`src/rtl/mat_vec_pkg.sv`:
```
// Shared types and constants for the 8x8 matrix-vector MAC controller.
package mat_vec_pkg;

  localparam int unsigned BYTE_WIDTH = 8;
  localparam int unsigned DIM        = 8;
  localparam int unsigned ACC_WIDTH  = 3 * BYTE_WIDTH;
  localparam int unsigned MAT_BYTES  = DIM * DIM;
  localparam int unsigned IDX_W      = $clog2(MAT_BYTES);
  localparam int unsigned COL_W      = $clog2(DIM);

  typedef enum logic [2:0] {
    IDLE,
    CLEAR,
    LOAD_A,
    PUSH_A,
    LOAD_B,
    WAIT,
    CAPTURE,
    DRAIN
  } ctrl_state_t;

endpackage

```
`src/rtl/mat_transpose_buf.sv`:
```
// 64-entry byte buffer: row-major write port, 8-wide column read port.
module mat_transpose_buf
  import mat_vec_pkg::*;
#(
  parameter int unsigned DATA_WIDTH = 8
) (
  input  logic                  clk,
  input  logic                  rst_n,
  input  logic                  wr_en,
  input  logic [IDX_W-1:0]      wr_idx,
  input  logic [DATA_WIDTH-1:0] wr_data,
  input  logic [COL_W-1:0]      rd_col,
  output logic [DATA_WIDTH-1:0] rd_data [DIM-1:0]
);

  logic [DATA_WIDTH-1:0] mem [DIM][DIM];

  // Upper index bits select the row, lower bits the column.
  always_ff @(posedge clk or negedge rst_n) begin
    if (!rst_n) begin
      for (int r = 0; r < int'(DIM); r++) begin
        for (int c = 0; c < int'(DIM); c++) begin
          mem[r][c] <= '0;
        end
      end
    end else if (wr_en) begin
      mem[wr_idx[IDX_W-1:COL_W]][wr_idx[COL_W-1:0]] <= wr_data;
    end
  end

  always_comb begin
    for (int r = 0; r < int'(DIM); r++) begin
      rd_data[r] = mem[r][rd_col];
    end
  end

endmodule

```
`src/rtl/mat_vec_ctrl.sv`:
```
// Job controller for the 8x8 matrix-vector MAC array: load, transpose, push, wait, drain.
// Optional WAIT-state watchdog enabled by defining MVC_TIMEOUT_EN.
module mat_vec_ctrl #(
  parameter int unsigned DATA_WIDTH     = 8,
  parameter int unsigned DIM            = 8,
  parameter int unsigned TIMEOUT_CYCLES = 1024
) (
  input  logic                    clk,
  input  logic                    rst_n,
  input  logic                    in_valid,
  output logic                    in_ready,
  input  logic [DATA_WIDTH-1:0]   in_data,
  output logic                    Clr,
  output logic                    a_wren,
  output logic [DATA_WIDTH-1:0]   a_fifo_in [DIM-1:0],
  output logic                    b_wren,
  output logic [DATA_WIDTH-1:0]   b_fifo_in,
  input  logic                    done,
  input  logic [3*DATA_WIDTH-1:0] mac_out [DIM-1:0],
  output logic                    res_valid,
  input  logic                    res_ready,
  output logic [3*DATA_WIDTH-1:0] res_data,
  output logic                    res_last,
  output logic                    busy,
  output logic                    err
);
  import mat_vec_pkg::*;

  localparam int unsigned RES_W = 3 * DATA_WIDTH;

  if (DIM != 8) begin : g_dim_check
    $error("mat_vec_ctrl: DIM must be 8");
  end
  if (TIMEOUT_CYCLES == 0) begin : g_timeout_check
    $error("mat_vec_ctrl: TIMEOUT_CYCLES must be non-zero");
  end

  ctrl_state_t           state, next_state;
  logic [IDX_W-1:0]      cnt;
  logic                  done_q;
  logic                  accept, handshake, cnt_inc, timeout;
  logic [DATA_WIDTH-1:0] col_data [DIM-1:0];
  logic [RES_W-1:0]      res_reg  [DIM-1:0];

  assign accept    = in_valid & in_ready;
  assign handshake = res_valid & res_ready;
  assign cnt_inc   = accept | (state == PUSH_A) | handshake;

  mat_transpose_buf #(.DATA_WIDTH(DATA_WIDTH)) u_buf (
    .clk     (clk),
    .rst_n   (rst_n),
    .wr_en   (accept && (state == LOAD_A)),
    .wr_idx  (cnt),
    .wr_data (in_data),
    .rd_col  (cnt[COL_W-1:0]),
    .rd_data (col_data)
  );

  always_ff @(posedge clk or negedge rst_n) begin
    if (!rst_n) state <= IDLE;
    else        state <= next_state;
  end

  always_comb begin
    next_state = state;
    unique case (state)
      IDLE:    if (in_valid) next_state = CLEAR;
      CLEAR:   next_state = LOAD_A;
      LOAD_A:  if (accept && cnt == IDX_W'(MAT_BYTES - 1)) next_state = PUSH_A;
      PUSH_A:  if (cnt == IDX_W'(DIM - 1)) next_state = LOAD_B;
      LOAD_B:  if (accept && cnt == IDX_W'(DIM - 1)) next_state = WAIT;
      // Only a rising edge of done counts; a level present on entry is ignored.
      WAIT: begin
        if (done && !done_q) next_state = CAPTURE;
        else if (timeout)    next_state = IDLE;
      end
      CAPTURE: next_state = DRAIN;
      DRAIN:   if (handshake && cnt == IDX_W'(DIM - 1)) next_state = IDLE;
      default: next_state = IDLE;
    endcase
  end

  always_comb begin
    in_ready  = 1'b0;
    Clr       = 1'b0;
    busy      = 1'b1;
    res_valid = 1'b0;
    res_last  = 1'b0;
    res_data  = '0;
    unique case (state)
      IDLE:           busy = 1'b0;
      CLEAR:          Clr = 1'b1;
      LOAD_A, LOAD_B: in_ready = 1'b1;
      DRAIN: begin
        res_valid = 1'b1;
        res_data  = res_reg[cnt[COL_W-1:0]];
        res_last  = (cnt == IDX_W'(DIM - 1));
      end
      default: ;
    endcase
  end

  // Shared counter: byte index, column, vector index or result index, cleared on every state change.
  always_ff @(posedge clk or negedge rst_n) begin
    if (!rst_n) begin
      cnt       <= '0;
      done_q    <= 1'b0;
      a_wren    <= 1'b0;
      b_wren    <= 1'b0;
      b_fifo_in <= '0;
      for (int i = 0; i < int'(DIM); i++) begin
        a_fifo_in[i] <= '0;
        res_reg[i]   <= '0;
      end
    end else begin
      done_q <= done;
      a_wren <= (state == PUSH_A);
      b_wren <= accept && (state == LOAD_B);
      if (state == PUSH_A) a_fifo_in <= col_data;
      if (accept && state == LOAD_B) b_fifo_in <= in_data;
      if (state == CAPTURE) res_reg <= mac_out;
      if (next_state != state) cnt <= '0;
      else if (cnt_inc)        cnt <= cnt + IDX_W'(1);
    end
  end

`ifdef MVC_TIMEOUT_EN
  localparam int unsigned TW = $clog2(TIMEOUT_CYCLES + 1);

  logic [TW-1:0] wait_cnt;

  assign timeout = (state == WAIT) && (wait_cnt == TW'(TIMEOUT_CYCLES - 1));

  // Watchdog counts WAIT cycles; err is sticky until reset.
  always_ff @(posedge clk or negedge rst_n) begin
    if (!rst_n) begin
      wait_cnt <= '0;
      err      <= 1'b0;
    end else begin
      if (state != WAIT) wait_cnt <= '0;
      else               wait_cnt <= wait_cnt + TW'(1);
      if (timeout) err <= 1'b1;
    end
  end
`else
  assign timeout = 1'b0;
  assign err     = 1'b0;
`endif

endmodule

```
`config.mk`:
```
export PLATFORM = asap7
export DESIGN_NAME = mat_vec_ctrl
export DESIGN_NICKNAME = d
export VERILOG_FILES = /design/src/rtl/mat_vec_pkg.sv /design/src/rtl/mat_transpose_buf.sv /design/src/rtl/mat_vec_ctrl.sv
export SDC_FILE = /design/constraint.sdc
export NUM_CORES = 1
export LEC_CHECK = 0
export BUFFER_PORTS_ARGS = -buffer_cell BUFx3_ASAP7_75t_R
export CAP_MARGIN = 20
export CORE_ASPECT_RATIO = 0.7
export CORE_MARGIN = 0.75
export CORE_UTILIZATION = 23
export CORNER = WC
export CTS_CLUSTER_SIZE = 8
export DETAILED_ROUTE_END_ITERATION = 16
export SYNTH_ARGS = -nofsm -noshare
export SYNTH_HDL_FRONTEND = slang
export SYNTH_SLANG_ARGS = --single-unit
```
`constraint.sdc`:
```
# times in ps, capacitances in fF
create_clock -name clk -period 515 [get_ports clk]
set_input_delay 51.5 -clock clk [delete_from_list [all_inputs] [get_ports clk]]
set_output_delay 51.5 -clock clk [all_outputs]
set_load 5 [all_outputs]
```
Word-level counts from Yosys, hierarchy flattened
Cells that the tools add are included.
{ "classes": {"add_sub_neg": 1, "multipliers": 0, "n_div": 0, "magnitude_cmp": 5, "eq_ne": 10, "n_shift": 0, "mux": 46, "n_bitwise": 6, "n_reduce_logical": 12} }
{ "ops": {"columns": ["operator", "count"], "rows": [
  ["bitwise mux 512 bit", 1],
  ["binary-select mux 8 bit (select 3 bit)", 8],
  ["demux 64 bit (select 3 bit)", 1],
  ["2-to-1 mux 8 bit", 17],
  ["binary-select mux 24 bit (select 3 bit)", 1],
  ["2-to-1 mux 64 bit", 1],
  ["2-to-1 mux 24 bit", 2],
  ["demux 8 bit (select 3 bit)", 1],
  ["one-hot mux 3 bit (8 select lines)", 1],
  ["2-to-1 mux 3 bit", 6],
  ["equality test 3 bit (second input constant)", 4],
  ["2-to-1 mux 6 bit", 2],
  [">= comparator 4 bit (second input constant)", 2],
  ["logical AND 1 bit", 8],
  ["< comparator 4 x 1 -> 1 bit (second input constant)", 2],
  ["inverter 3 -> 4 bit", 2],
  ["adder 6 x 1 -> 6 bit (second input constant)", 1],
  ["equality test 3 x 2 -> 1 bit (second input constant)", 2],
  ["equality test 6 x 3 -> 1 bit (second input constant)", 1],
  ["equality test 6 bit (second input constant)", 1],
  ["2-to-1 mux 1 bit", 5],
  ["< comparator 3 x 4 -> 1 bit (second input constant)", 1],
  ["equality test 3 x 1 -> 1 bit (second input constant)", 1],
  ["zero test 3 bit", 1],
  ["other kinds (6)", 8]
]} }
{ "totals": {"reg_bits": 788, "latchBits": 0, "ramBits": 0, "mem_bits_ro": 0, "inputBits": 205, "output_inout_bits": 104, "elab_cells": 166, "n_memories": 0} }

Logic depth before layout (Yosys ltp)
Gate-level depths: netlist of run 1.
{ "logic_depth": {"depth_word": 9, "mapped_depth": 10, "ltp_nobuf": 6} }

Hierarchy
A second synthesis of run 1 with hierarchy kept.
{ "hier_totals": {"hier_cells": 4190, "area_unflattened_um2": 598.159} }
{ "by_module_without_submodules": {"columns": ["mod", "n_inst", "cells_each", "area_each_um2", "seq_area_each_um2"], "rows": [
  ["mat_transpose_buf", 1, 2740, 396.095, 194.089],
  ["mat_vec_ctrl", 1, 1450, 202.064, 104.626]
]} }

Least setup slack after synthesis of run 1
No wires, ideal clock.
{ "synth_path": {"path_kind": "flip-flop to output port", "start": "register cnt[1]", "end": "output port res_data[11]", "arrival_ps": 475.9, "t_required_ps": 463.5, "slack_ps": -12.4, "stages_incl_launch_ff": 9, "n_path_buf": 4, "cell_sequence": "DFFASRHQNx1 -> OR2x2 -> BUFx2 -> BUFx2 -> BUFx2 -> BUFx2 -> OAI22x1 -> OR3x1 -> AND3x1"} }
{ "synth_between": {"elab_chain_cells": 3} }
{ "synth_lines": {"columns": ["element", "line_no", "text"], "rows": [
  ["from (decl)", "mat_vec_ctrl.sv:39", "logic [IDX_W-1:0] cnt;"],
  ["from (signal assigned)", "mat_vec_ctrl.sv:123", "else if (cnt_inc) cnt <= cnt + IDX_W'(1);"],
  ["binary-select mux 24 bit (select 3 bit)", "mat_vec_ctrl.sv:96", "res_data = res_reg[cnt[COL_W-1:0]];"],
  ["2-to-1 mux 24 bit (implied by the code)", "mat_vec_ctrl.sv:96", null],
  ["2-to-1 mux 24 bit", "mat_vec_ctrl.sv:90", "unique case (state)"],
  ["to (decl)", "mat_vec_ctrl.sv:22", "output logic [3*DATA_WIDTH-1:0] res_data,"]
]} }
No other way between the ends. The select of a mux whose other input is x is not followed.

Worst setup path after layout of run 1
{ "layout_path": {"start": "register cnt[0]", "end": "output port res_data[12]"} }
The elaborated chain is that of the path after synthesis.

==> flow_summary.json, run 1 <==
{
  "grt_usage": 0.0741,
  "rows": 153,
  "dr_wl_m3_um": 7610,
  "cp_slowest_stage_delay_ps": 112,
  "layout_commonest_cell": "AO21x1",
  "clkTransAtPathRegs_ps": 16,
  "cts_made_buffers": 108,
  "synth.avg_cell_area_um2": 0.151,
  "cp.buffers_inverters": 5,
  "setup_slack_ps": -122,
  "overflow": 0,
  "dpl-instance-area_um2": 637,
  "crit_path_top_delay_cell": "DFFASRHQNx1",
  "cts_buffer_depth": 3,
  "htree_levels": 3,
  "ant_nets": 0,
  "min_to": "u_buf.mem[156]",
  "synth_cells": 3752,
  "grt_max_degree": 73,
  "synthToLayoutAreaGrowth_pct": 31.4,
  "clock-root-buffer": "BUFx16f",
  "hold_viol": 0,
  "grt_pass1_vias": 38900,
  "cts.sink_count": 788,
  "die_area_um2": 2610,
  "cp_top_family": "buffers and inverters",
  "min_from": "in_data[4]",
  "setup-violations-final": 25,
  "fin_crit_ps": 637,
  "max_freq_mhz": 1570,
  "synth_async_sr_flop_share": 1.00,
  "clkLatencyLatePin_ps": 141,
  "drive_gt1_frac": 0.312,
  "critPathRequiredTime_ps": 464,
  "multi_input_area_um2": 232,
  "end_kind": "output port",
  "place_ws_ps": -17.3,
  "reg2reg_depth": 8,
  "final-max-slew-violation-count": 0,
  "violations": "setup timing",
  "dr.pass1.iters": 4,
  "routedWlPerCell_um": 2.78,
  "syn-cell-area_um2": 565,
  "irDropWorstVdd_mv": 4.09,
  "worst-endpoint-arrival_ps": 586,
  "stdcell_area_um2": 743,
  "num_vias": 44000,
  "wl_um": 16600,
  "final_cell_mix": "AO21x1, DFFASRHQNx1, TIEHIx1",
  "power.static_leakage_nw": 8270,
  "crit_path_start": "cnt[0]",
  "drt-m2-wl_um": 6500,
  "gp_congestion": 0.563,
  "viasPerCell": 7.37,
  "grt_setup_unrepaired": "yes",
  "worst-path-max-fanout": 11,
  "outcome": "complete, but fails checks",
  "route.m4.wl_um": 1800,
  "core_area_um2": 2450,
  "skew_ps": 18.9,
  "synth_flop_cell": "DFFASRHQNx1",
  "synth.distinct_cells": 35,
  "largest_register_ffs": 512,
  "cp-start-kind": "register",
  "path_class": "reg2out",
  "ys_seq_area_frac": 0.528,
  "ys_ff_latch": 788,
  "reg2reg_setup_slack_ps": 1,
  "worst_pin_slew_ps": 249,
  "path_cells": "BUFx6f > INVx4 > NAND2x2 > BUFx12f > BUFx12f > OAI22x1 > OR3x1 > AND3x1 > BUFx3",
  "r2r_end": "a_fifo_in[46]",
  "powerDensity_nw_per_um2": 9180,
  "nNetsFinal": 5717,
  "initial_core_util": 0.231,
  "io_buffers": 307,
  "power_mw": 6.83,
  "maxSlewHeadroom": 0.223,
  "place_hpwl_um": 10900,
  "seq_area_um2": 299,
  "die_h_um": 43.0,
  "num_io_pins": 309,
  "crit_top_cell": "BUFx12f",
  "cts_tree": "built",
  "drtIter0Drc": 1100,
  "period_share": 1.24,
  "num-fill-cells": 10300,
  "die_w_um": 60.8,
  "holdPathStages": 3,
  "ys_warn_count": 1,
  "antenna_cells": 0,
  "grt_pass1_wl_um": 24000,
  "hold_path.class": "in2reg",
  "reg2reg_from": "cnt[1]",
  "drt_drc_violations_left": 0,
  "max-cap-violations": 0
}
## cells in the mapped netlist, types with 2 or more instances
library cell  number  area [um2]
OA222x2           22        3.85
OR4x1              3       0.306
NAND2x1          136        11.9
NOR3x1             5       0.802
OA22x2             7        1.02
NOR2x1           687        60.1
OAI22x1          138        20.1
OR3x1            102        8.92
AND3x2             4       0.408
OA211x2          148        17.3
XOR2x2             2       0.321
AO221x1            8        1.17
XNOR2x2            2       0.321
BUFx2            280        20.4
OAI21x1           58        6.77
AOI21x1            3       0.350
OR2x2             44        3.85
OA21x2            52        5.31
AO21x1           834        73.0
AND2x4             3       0.437
BUFx6f             3       0.437
BUFx4f             8       0.933
AND4x1            11        1.12
BUFx3             66        5.77
INVx1            191        8.35
DFFASRHQNx1      788         299
AO32x1             2       0.233
OR5x1              2       0.233
AND3x1            49        4.29
AOI211x1           6        1.05
AND2x2            84        7.35
## how the worst max path moves through the flow
stage	slack, ps	cells after the start	end
2_1_floorplan	1	8	res_data[11]
5_1_grt	-142	8	res_data[22]
3_5_place_dp	-17	6	u_buf.mem[477]
6_report	-122	9	res_data[12]
4_1_cts	-137	10	res_data[5]
3_3_place_gp	-12	6	u_buf.mem[478]
## stage by stage
| step | hold slack, ps | std cells | utilization | TNS (ps) |
|---|---|---|---|---|
| 6_report | 20.6 | 5979 | 0.304 | -2748 |
| 5_1_grt | 13.0 | 5979 | 0.304 | -3312 |
| 4_1_cts | 0.0401 | 5958 | 0.302 | -3328 |
| 3_5_place_dp | 62.5 | 5172 | 0.260 | -734 |
| 3_3_place_gp | 62.4 | 5172 | 0.260 | -361 |
| 2_1_floorplan | 23.3 | 4539 | - | 0 |
## cell families (layout without fill, tap and decap cells)
group / Yosys count / count (layout) / synth area share
buffers and inverters: 548 / 1527 / 0.0635
AOI/OAI and AO/OA: 1278 / 1278 / 0.230
and+or+nand+nor: 1132 / 1132 / 0.177
xor gates and xnor gates: 4 / 4 / 0.00113
DFF: 788 / 788 / 0.528
other: 2 / 789 / 0.000155
## worst reg2reg max path: stages (launching register included)
cell         delay [ps]
DFFASRHQNx1          98
BUFx2                43
BUFx10               46
BUFx3               100
AND2x2               46
AO21x1               35
OA222x2              50
AOI211x1             27
AO21x1               32
## area by class of cell
type,count,share of cell area
sequential,788,0.402
multi-input combinational,2414,0.312
timing repair buffer,1219,0.144
clock buffer,109,0.0627
tie,789,0.0464
tap,461,0.0181
inverter,191,0.0116
clock inverter,7,0.00332
timing repair inverter,1,0.000118
## what timing repair did
item                                    in CTS  in global routing
cloned                                       1                  4
setup buffers                               15                 19
endpoints found under the hold margin      397                  0
endpoints found under the setup margin     123                420
pin swaps                                    9                 19
hold buffers                               654                  0
## per-layer routing
metal,track usage,part of all wire,vias up
M1,-,-,15300
M2,0.187,0.39,25000
M3,0.140,0.46,3195
M4,0.0164,0.11,506
M5,0.0175,0.041,8
M6,0.00397,0.0020,4
M7,0.00171,0.0012,-
## report_power, final
part / internal, mW / total [mW] / switching, mW
Combinational: 1.32 / 2.72 / 1.40
Sequential: 1.64 / 1.82 / 0.177
Clock: 1.64 / 2.29 / 0.649
No activity file was read; power rests on OpenSTA's default activity.
==> run 2, diff against run 1 <==
--- a/config.mk
+++ b/config.mk
@@ -13,6 +13,7 @@
 export CORNER = WC
 export CTS_CLUSTER_SIZE = 8
 export DETAILED_ROUTE_END_ITERATION = 16
+export MAX_ROUTING_LAYER = M5
 export SYNTH_ARGS = -nofsm -noshare
 export SYNTH_HDL_FRONTEND = slang
 export SYNTH_SLANG_ARGS = --single-unit
==> run 2 against run 1 <==
Effect of this change:
- the run still ends with setup timing unresolved
- power rose by 0.56%
- flip-flop and latch count is the same
- utilization up 0.075 points
- largest cell class unchanged
==> flow_summary.json, run 2 (synthesis results as in run 1) <==
{
  "outcome": "complete, but fails checks",
  "violations": "setup timing",
  "num_io_pins": 309,
  "grt_max_degree": 77,
  "die_w_um": 60.8,
  "r2r_end": "cnt[5]",
  "setup-violations-final": 47,
  "clkTransAtPathRegs_ps": 17,
  "drt_drc_violations_left": 0,
  "period_share": 1.25,
  "hold_path.class": "in2reg",
  "min_to": "u_buf.mem[132]",
  "cts_made_buffers": 108,
  "place_hpwl_um": 10800,
  "die_h_um": 43.0,
  "nNetsFinal": 5711,
  "synthToLayoutAreaGrowth_pct": 31.8,
  "drive_gt1_frac": 0.312,
  "cts_tree": "built",
  "htree_levels": 3,
  "drtIter0Drc": 1104,
  "die_area_um2": 2610,
  "powerDensity_nw_per_um2": 9210,
  "ant_nets": 0,
  "reg2reg_depth": 8,
  "maxSlewHeadroom": 0.147,
  "final_cell_mix": "AO21x1, DFFASRHQNx1, TIEHIx1",
  "layout_commonest_cell": "AO21x1",
  "routedWlPerCell_um": 2.80,
  "worst-path-max-fanout": 11,
  "initial_core_util": 0.231,
  "final-max-slew-violation-count": 0,
  "irDropWorstVdd_mv": 4.44,
  "max_freq_mhz": 1560,
  "grt_pass1_wl_um": 24000,
  "core_area_um2": 2450,
  "antenna_cells": 0,
  "num_vias": 43700,
  "rows": 153,
  "worst_pin_slew_ps": 273,
  "min_from": "in_data[4]",
  "grt_pass1_vias": 38500,
  "io_buffers": 307,
  "cp-start-kind": "register",
  "dpl-instance-area_um2": 636,
  "viasPerCell": 7.32,
  "whs_ps": 13.0,
  "largest_register_ffs": 512,
  "grt_usage": 0.0964,
  "clkLatencyLatePin_ps": 152,
  "fin_crit_ps": 643,
  "dr.pass1.iters": 7,
  "num-fill-cells": 10300,
  "wl_um": 16700,
  "hold_viol": 0,
  "grt_setup_unrepaired": "yes",
  "end_kind": "output port",
  "holdPathStages": 3,
  "clock-root-buffer": "BUFx16f",
  "stdcell_area_um2": 745,
  "power.static_leakage_nw": 8320,
  "reg2reg_setup_slack_ps": -50,
  "setup_slack_ps": -128,
  "worst-endpoint-arrival_ps": 592,
  "path_class": "reg2out",
  "max-cap-violations": 0,
  "overflow": 0,
  "final_util": 0.304,
  "gp_congestion": 0.619,
  "critPathRequiredTime_ps": 464,
  "cts_buffer_depth": 3,
  "skew_ps": 25.9,
  "reg2reg_from": "cnt[0]",
  "cts.sink_count": 788
}
run 2: changes by cell type in the layout (fill, tap and decap cells not counted), moves of 2 or more:
cell / previous run / this run
BUFx6f: 105 / 99
AND2x2: 72 / 64
BUFx2: 735 / 723
BUFx12f: 18 / 25
AND2x4: 15 / 23
BUFx3: 333 / 335
BUFx5: 9 / 15
BUFx4: 0 / 2
BUFx4f: 11 / 6
run 2: stage by stage:
stage / worst slack, ps / power (mW) / std cells / TNS, ps
2_1_floorplan: 1.09 / 3.58 / 4539 / 0
5_1_grt: -148 / 7.07 / 5973 / -4194
3_5_place_dp: -16.2 / 4.17 / 5164 / -722
4_1_cts: -139 / 6.80 / 5955 / -3650
3_3_place_gp: -9.92 / 4.17 / 5164 / -257
6_report: -128 / 6.86 / 5973 / -3222
run 2: worst max-delay path: stages, from the launching register on:
cell and delay, ps:
DFFASRHQNx1 110, BUFx6f 50, INVx4 16, NAND2x2 24, BUFx12f 33, OAI22x1 25, OR3x1 70, OA211x2 72
BUFx6f 33
run 2: final cells by class:
cell class | count | area [um2] | area share
timing repair inverter | 1 | 0.0875 | 0.000117
clock buffer | 108 | 46.2 | 0.0620
tap | 461 | 13.4 | 0.0180
multi-input combinational | 2414 | 233 | 0.312
tie | 789 | 34.5 | 0.0463
inverter | 191 | 8.65 | 0.0116
sequential | 788 | 299 | 0.401
timing repair buffer | 1213 | 107 | 0.144
clock inverter | 8 | 3.25 | 0.00436
run 2: worst max-delay path by stage:
stage | from | cells past startpoint | slack [ps] | to
after floorplan | cnt[1] | 8 | 1 | res_data[11]
after global placement | cnt[1] | 7 | -10 | u_buf.mem[345]
after detailed placement | cnt[1] | 6 | -16 | u_buf.mem[344]
after CTS | cnt[1] | 8 | -139 | res_data[14]
after global routing | cnt[0] | 8 | -148 | res_data[18]
final | cnt[0] | 8 | -128 | res_data[14]
run 2: power breakdown:
group | internal, mW | switching (mW)
sequential | 1.64 | 0.177
combinational | 1.34 | 1.41
clock | 1.63 | 0.658
run 2: metal layers:
| layer | GRT usage | up-vias | wire [um] |
|---|---|---|---|
| M1 | - | 15300 | - |
| M6 | - | 0 | 0 |
| M2 | 0.188 | 24900 | 6680 |
| M5 | 0.0184 | 0 | 698 |
| M4 | 0.0197 | 525 | 1770 |
| M7 | - | - | 0 |
| M3 | 0.139 | 3014 | 7580 |
run 2: timing repair:
action                     4_1_cts  5_1_grt
gates cloned                     4        7
pin swaps                       27       36
setup endpoints to repair      126      320
hold buffers                   653        0
setup buffers                   19       12
hold endpoints to repair       456        0
==> run 3, diff against run 2 <==
--- a/config.mk
+++ b/config.mk
@@ -8,7 +8,6 @@
 export BUFFER_PORTS_ARGS = -buffer_cell BUFx3_ASAP7_75t_R
 export CAP_MARGIN = 20
 export CORE_ASPECT_RATIO = 0.7
-export CORE_MARGIN = 0.75
 export CORE_UTILIZATION = 23
 export CORNER = WC
 export CTS_CLUSTER_SIZE = 8
==> run 3 against run 2 <==
Effect of this change:
- the flow still finishes with violations (setup timing)
- utilization fell by 0.21 points
- first-iteration DRC count down 6.8%
- global-route usage down 0.26 points
- final cell count fell by 0.74%
- highest routed layer unchanged
==> flow_summary.json, run 3 (synthesis results as in run 1) <==
{
  "place_hpwl_um": 10700,
  "setup-violations-final": 50,
  "synthToLayoutAreaGrowth_pct": 30.7,
  "swShare": 0.325,
  "antenna_cells": 0,
  "cp_slowest_stage_delay_ps": 90,
  "period_share": 1.22,
  "viasPerCell": 7.31,
  "path_cells": "BUFx6f > OR2x2 > BUFx12f > BUFx6f > OAI22x1 > OR3x1 > AND3x1 > BUFx3",
  "rows": 153,
  "p_clk_frac": 0.336,
  "cts_buffer_depth": 3,
  "comb_power_share": 0.397,
  "worst-path-max-fanout": 11,
  "worst_pin_slew_ps": 286,
  "final-max-slew-violation-count": 0,
  "reg2reg_depth": 9,
  "power_mw": 6.84,
  "die_w_um": 61.3,
  "nNetsFinal": 5667,
  "irDropWorstVdd_mv": 3.60,
  "maxSlewHeadroom": 0.107,
  "outcome": "complete, but fails checks",
  "fin_crit_ps": 629,
  "max-cap-violations": 0,
  "drt_drc_violations_left": 0,
  "die_h_um": 43.5,
  "setup_slack_ps": -114,
  "grt_setup_unrepaired": "yes",
  "skew_ps": 21.1,
  "final_cell_mix": "AO21x1, DFFASRHQNx1, TIEHIx1",
  "grt_pass1_wl_um": 23800,
  "cts_tree": "built",
  "violations": "setup timing",
  "reg2reg_from": "cnt[0]",
  "die_area_um2": 2660,
  "drt-m2-wl_um": 6370,
  "seq_area_um2": 299,
  "setup_tns_ps": -2713,
  "reg2reg_setup_slack_ps": -33,
  "multi_input_area_um2": 232,
  "clkTransAtPathRegs_ps": 16,
  "num-fill-cells": 10200,
  "routedWlPerCell_um": 2.78,
  "worst-endpoint-arrival_ps": 577,
  "core_area_um2": 2440,
  "overflow": 0,
  "clkLatencyLatePin_ps": 144,
  "initial_core_util": 0.231,
  "io_buffers": 307,
  "dp_cells": 5159,
  "layout_commonest_cell": "AO21x1",
  "grt_usage": 0.0938,
  "max_freq_mhz": 1590,
  "whs_ps": 15.8,
  "drive_gt1_frac": 0.306,
  "end_kind": "output port",
  "gp_congestion": 0.625,
  "clock-root-buffer": "BUFx16f",
  "path_class": "reg2out",
  "cts.sink_count": 788,
  "cts_made_buffers": 108,
  "crit_path_top_delay_cell": "DFFASRHQNx1",
  "grt_max_degree": 83,
  "critPathRequiredTime_ps": 464,
  "dr.pass1.iters": 4,
  "hold_path.class": "in2async",
  "num_vias": 43400,
  "largest_register_ffs": 512,
  "ant_nets": 0,
  "num_io_pins": 309,
  "switchingPower_mw": 2.22,
  "r2r_end": "cnt[3]",
  "dr_wl_m3_um": 7580,
  "finalNonFillerCells": 5929,
  "hold_viol": 0,
  "place_ws_ps": 7.47,
  "grt_pass1_vias": 38200,
  "wl_um": 16500,
  "cp-start-kind": "register",
  "seqPwrFrac": 0.266,
  "drtIter0Drc": 1029,
  "powerDensity_nw_per_um2": 9250,
  "htree_levels": 3,
  "power.static_leakage_nw": 8200,
  "crit_top_cell": "BUFx6f",
  "route.m4.wl_um": 1750,
  "p_int_mw": 4.61
}
==> run 3: cell types whose count changed in the layout (fill, tap and decap cells not counted), sizes merged <==
cell | before | now
BUF | 1321 | 1280
CKINVDC | 6 | 4
INV | 194 | 193
==> run 3: area by class of cell <==
| cell class | count | area share |
|---|---|---|
| inverter | 191 | 0.0116 |
| sequential | 788 | 0.404 |
| tap | 461 | 0.0182 |
| multi-input combinational | 2414 | 0.314 |
| clock buffer | 110 | 0.0637 |
| clock inverter | 6 | 0.00314 |
| tie | 789 | 0.0467 |
| timing repair buffer | 1170 | 0.139 |
==> run 3: metrics by stage <==
| step | utilization | cell area, um2 |
|---|---|---|
| detailed placement | 0.260 | 635 |
| CTS | 0.300 | 734 |
| global route | 0.302 | 739 |
| global placement | 0.260 | 635 |
| finish | 0.302 | 739 |
| floorplan | - | 600 |
==> run 3: critical path, delay by kind of cell (launching register included) <==
kind / cells / cell delay (ps)
AO/OA/AOI/OAI: 1 / 28
AND/OR/NAND/NOR: 3 / 152
flip-flops: 1 / 90
buffers and inverters: 4 / 159
==> run 3: metal layers <==
layer | track usage | up-vias | part of all wire
M1 | - | 15200 | -
M2 | 0.177 | 24700 | 0.39
M3 | 0.137 | 2904 | 0.46
M4 | 0.0202 | 528 | 0.11
M5 | 0.0207 | 0 | 0.048
M6 | - | 0 | 0
M7 | - | - | 0
==> run 3: how the worst max path moves through the flow <==
stage / start / endpoint / slack, ps
after global routing: cnt[1] / res_data[18] / -136
after floorplan: cnt[1] / res_data[11] / 1
after detailed placement: cnt[1] / res_data[12] / 7
final: cnt[0] / res_data[22] / -114
after CTS: cnt[1] / res_data[14] / -127
after global placement: cnt[1] / res_data[19] / 9
==> run 3: power groups by stage <==
stage / sequential (mW) / combinational, mW / clock [mW]
6_report: 1.82 / 2.72 / 2.30
5_1_grt: 1.83 / 2.84 / 2.38
4_1_cts: 1.81 / 2.66 / 2.32
3_5_place_dp: 1.83 / 2.34 / 0
3_3_place_gp: 1.83 / 2.33 / 0
2_1_floorplan: 1.81 / 1.76 / 0
==> run 3: what timing repair did <==
| item | CTS | global route |
|---|---|---|
| hold buffers | 626 | 0 |
| pin swaps | 21 | 26 |
| hold endpoints to repair | 476 | 0 |
| gates cloned | 2 | 2 |
| setup buffers | 12 | 14 |
| endpoints found under the setup margin | 27 | 289 |
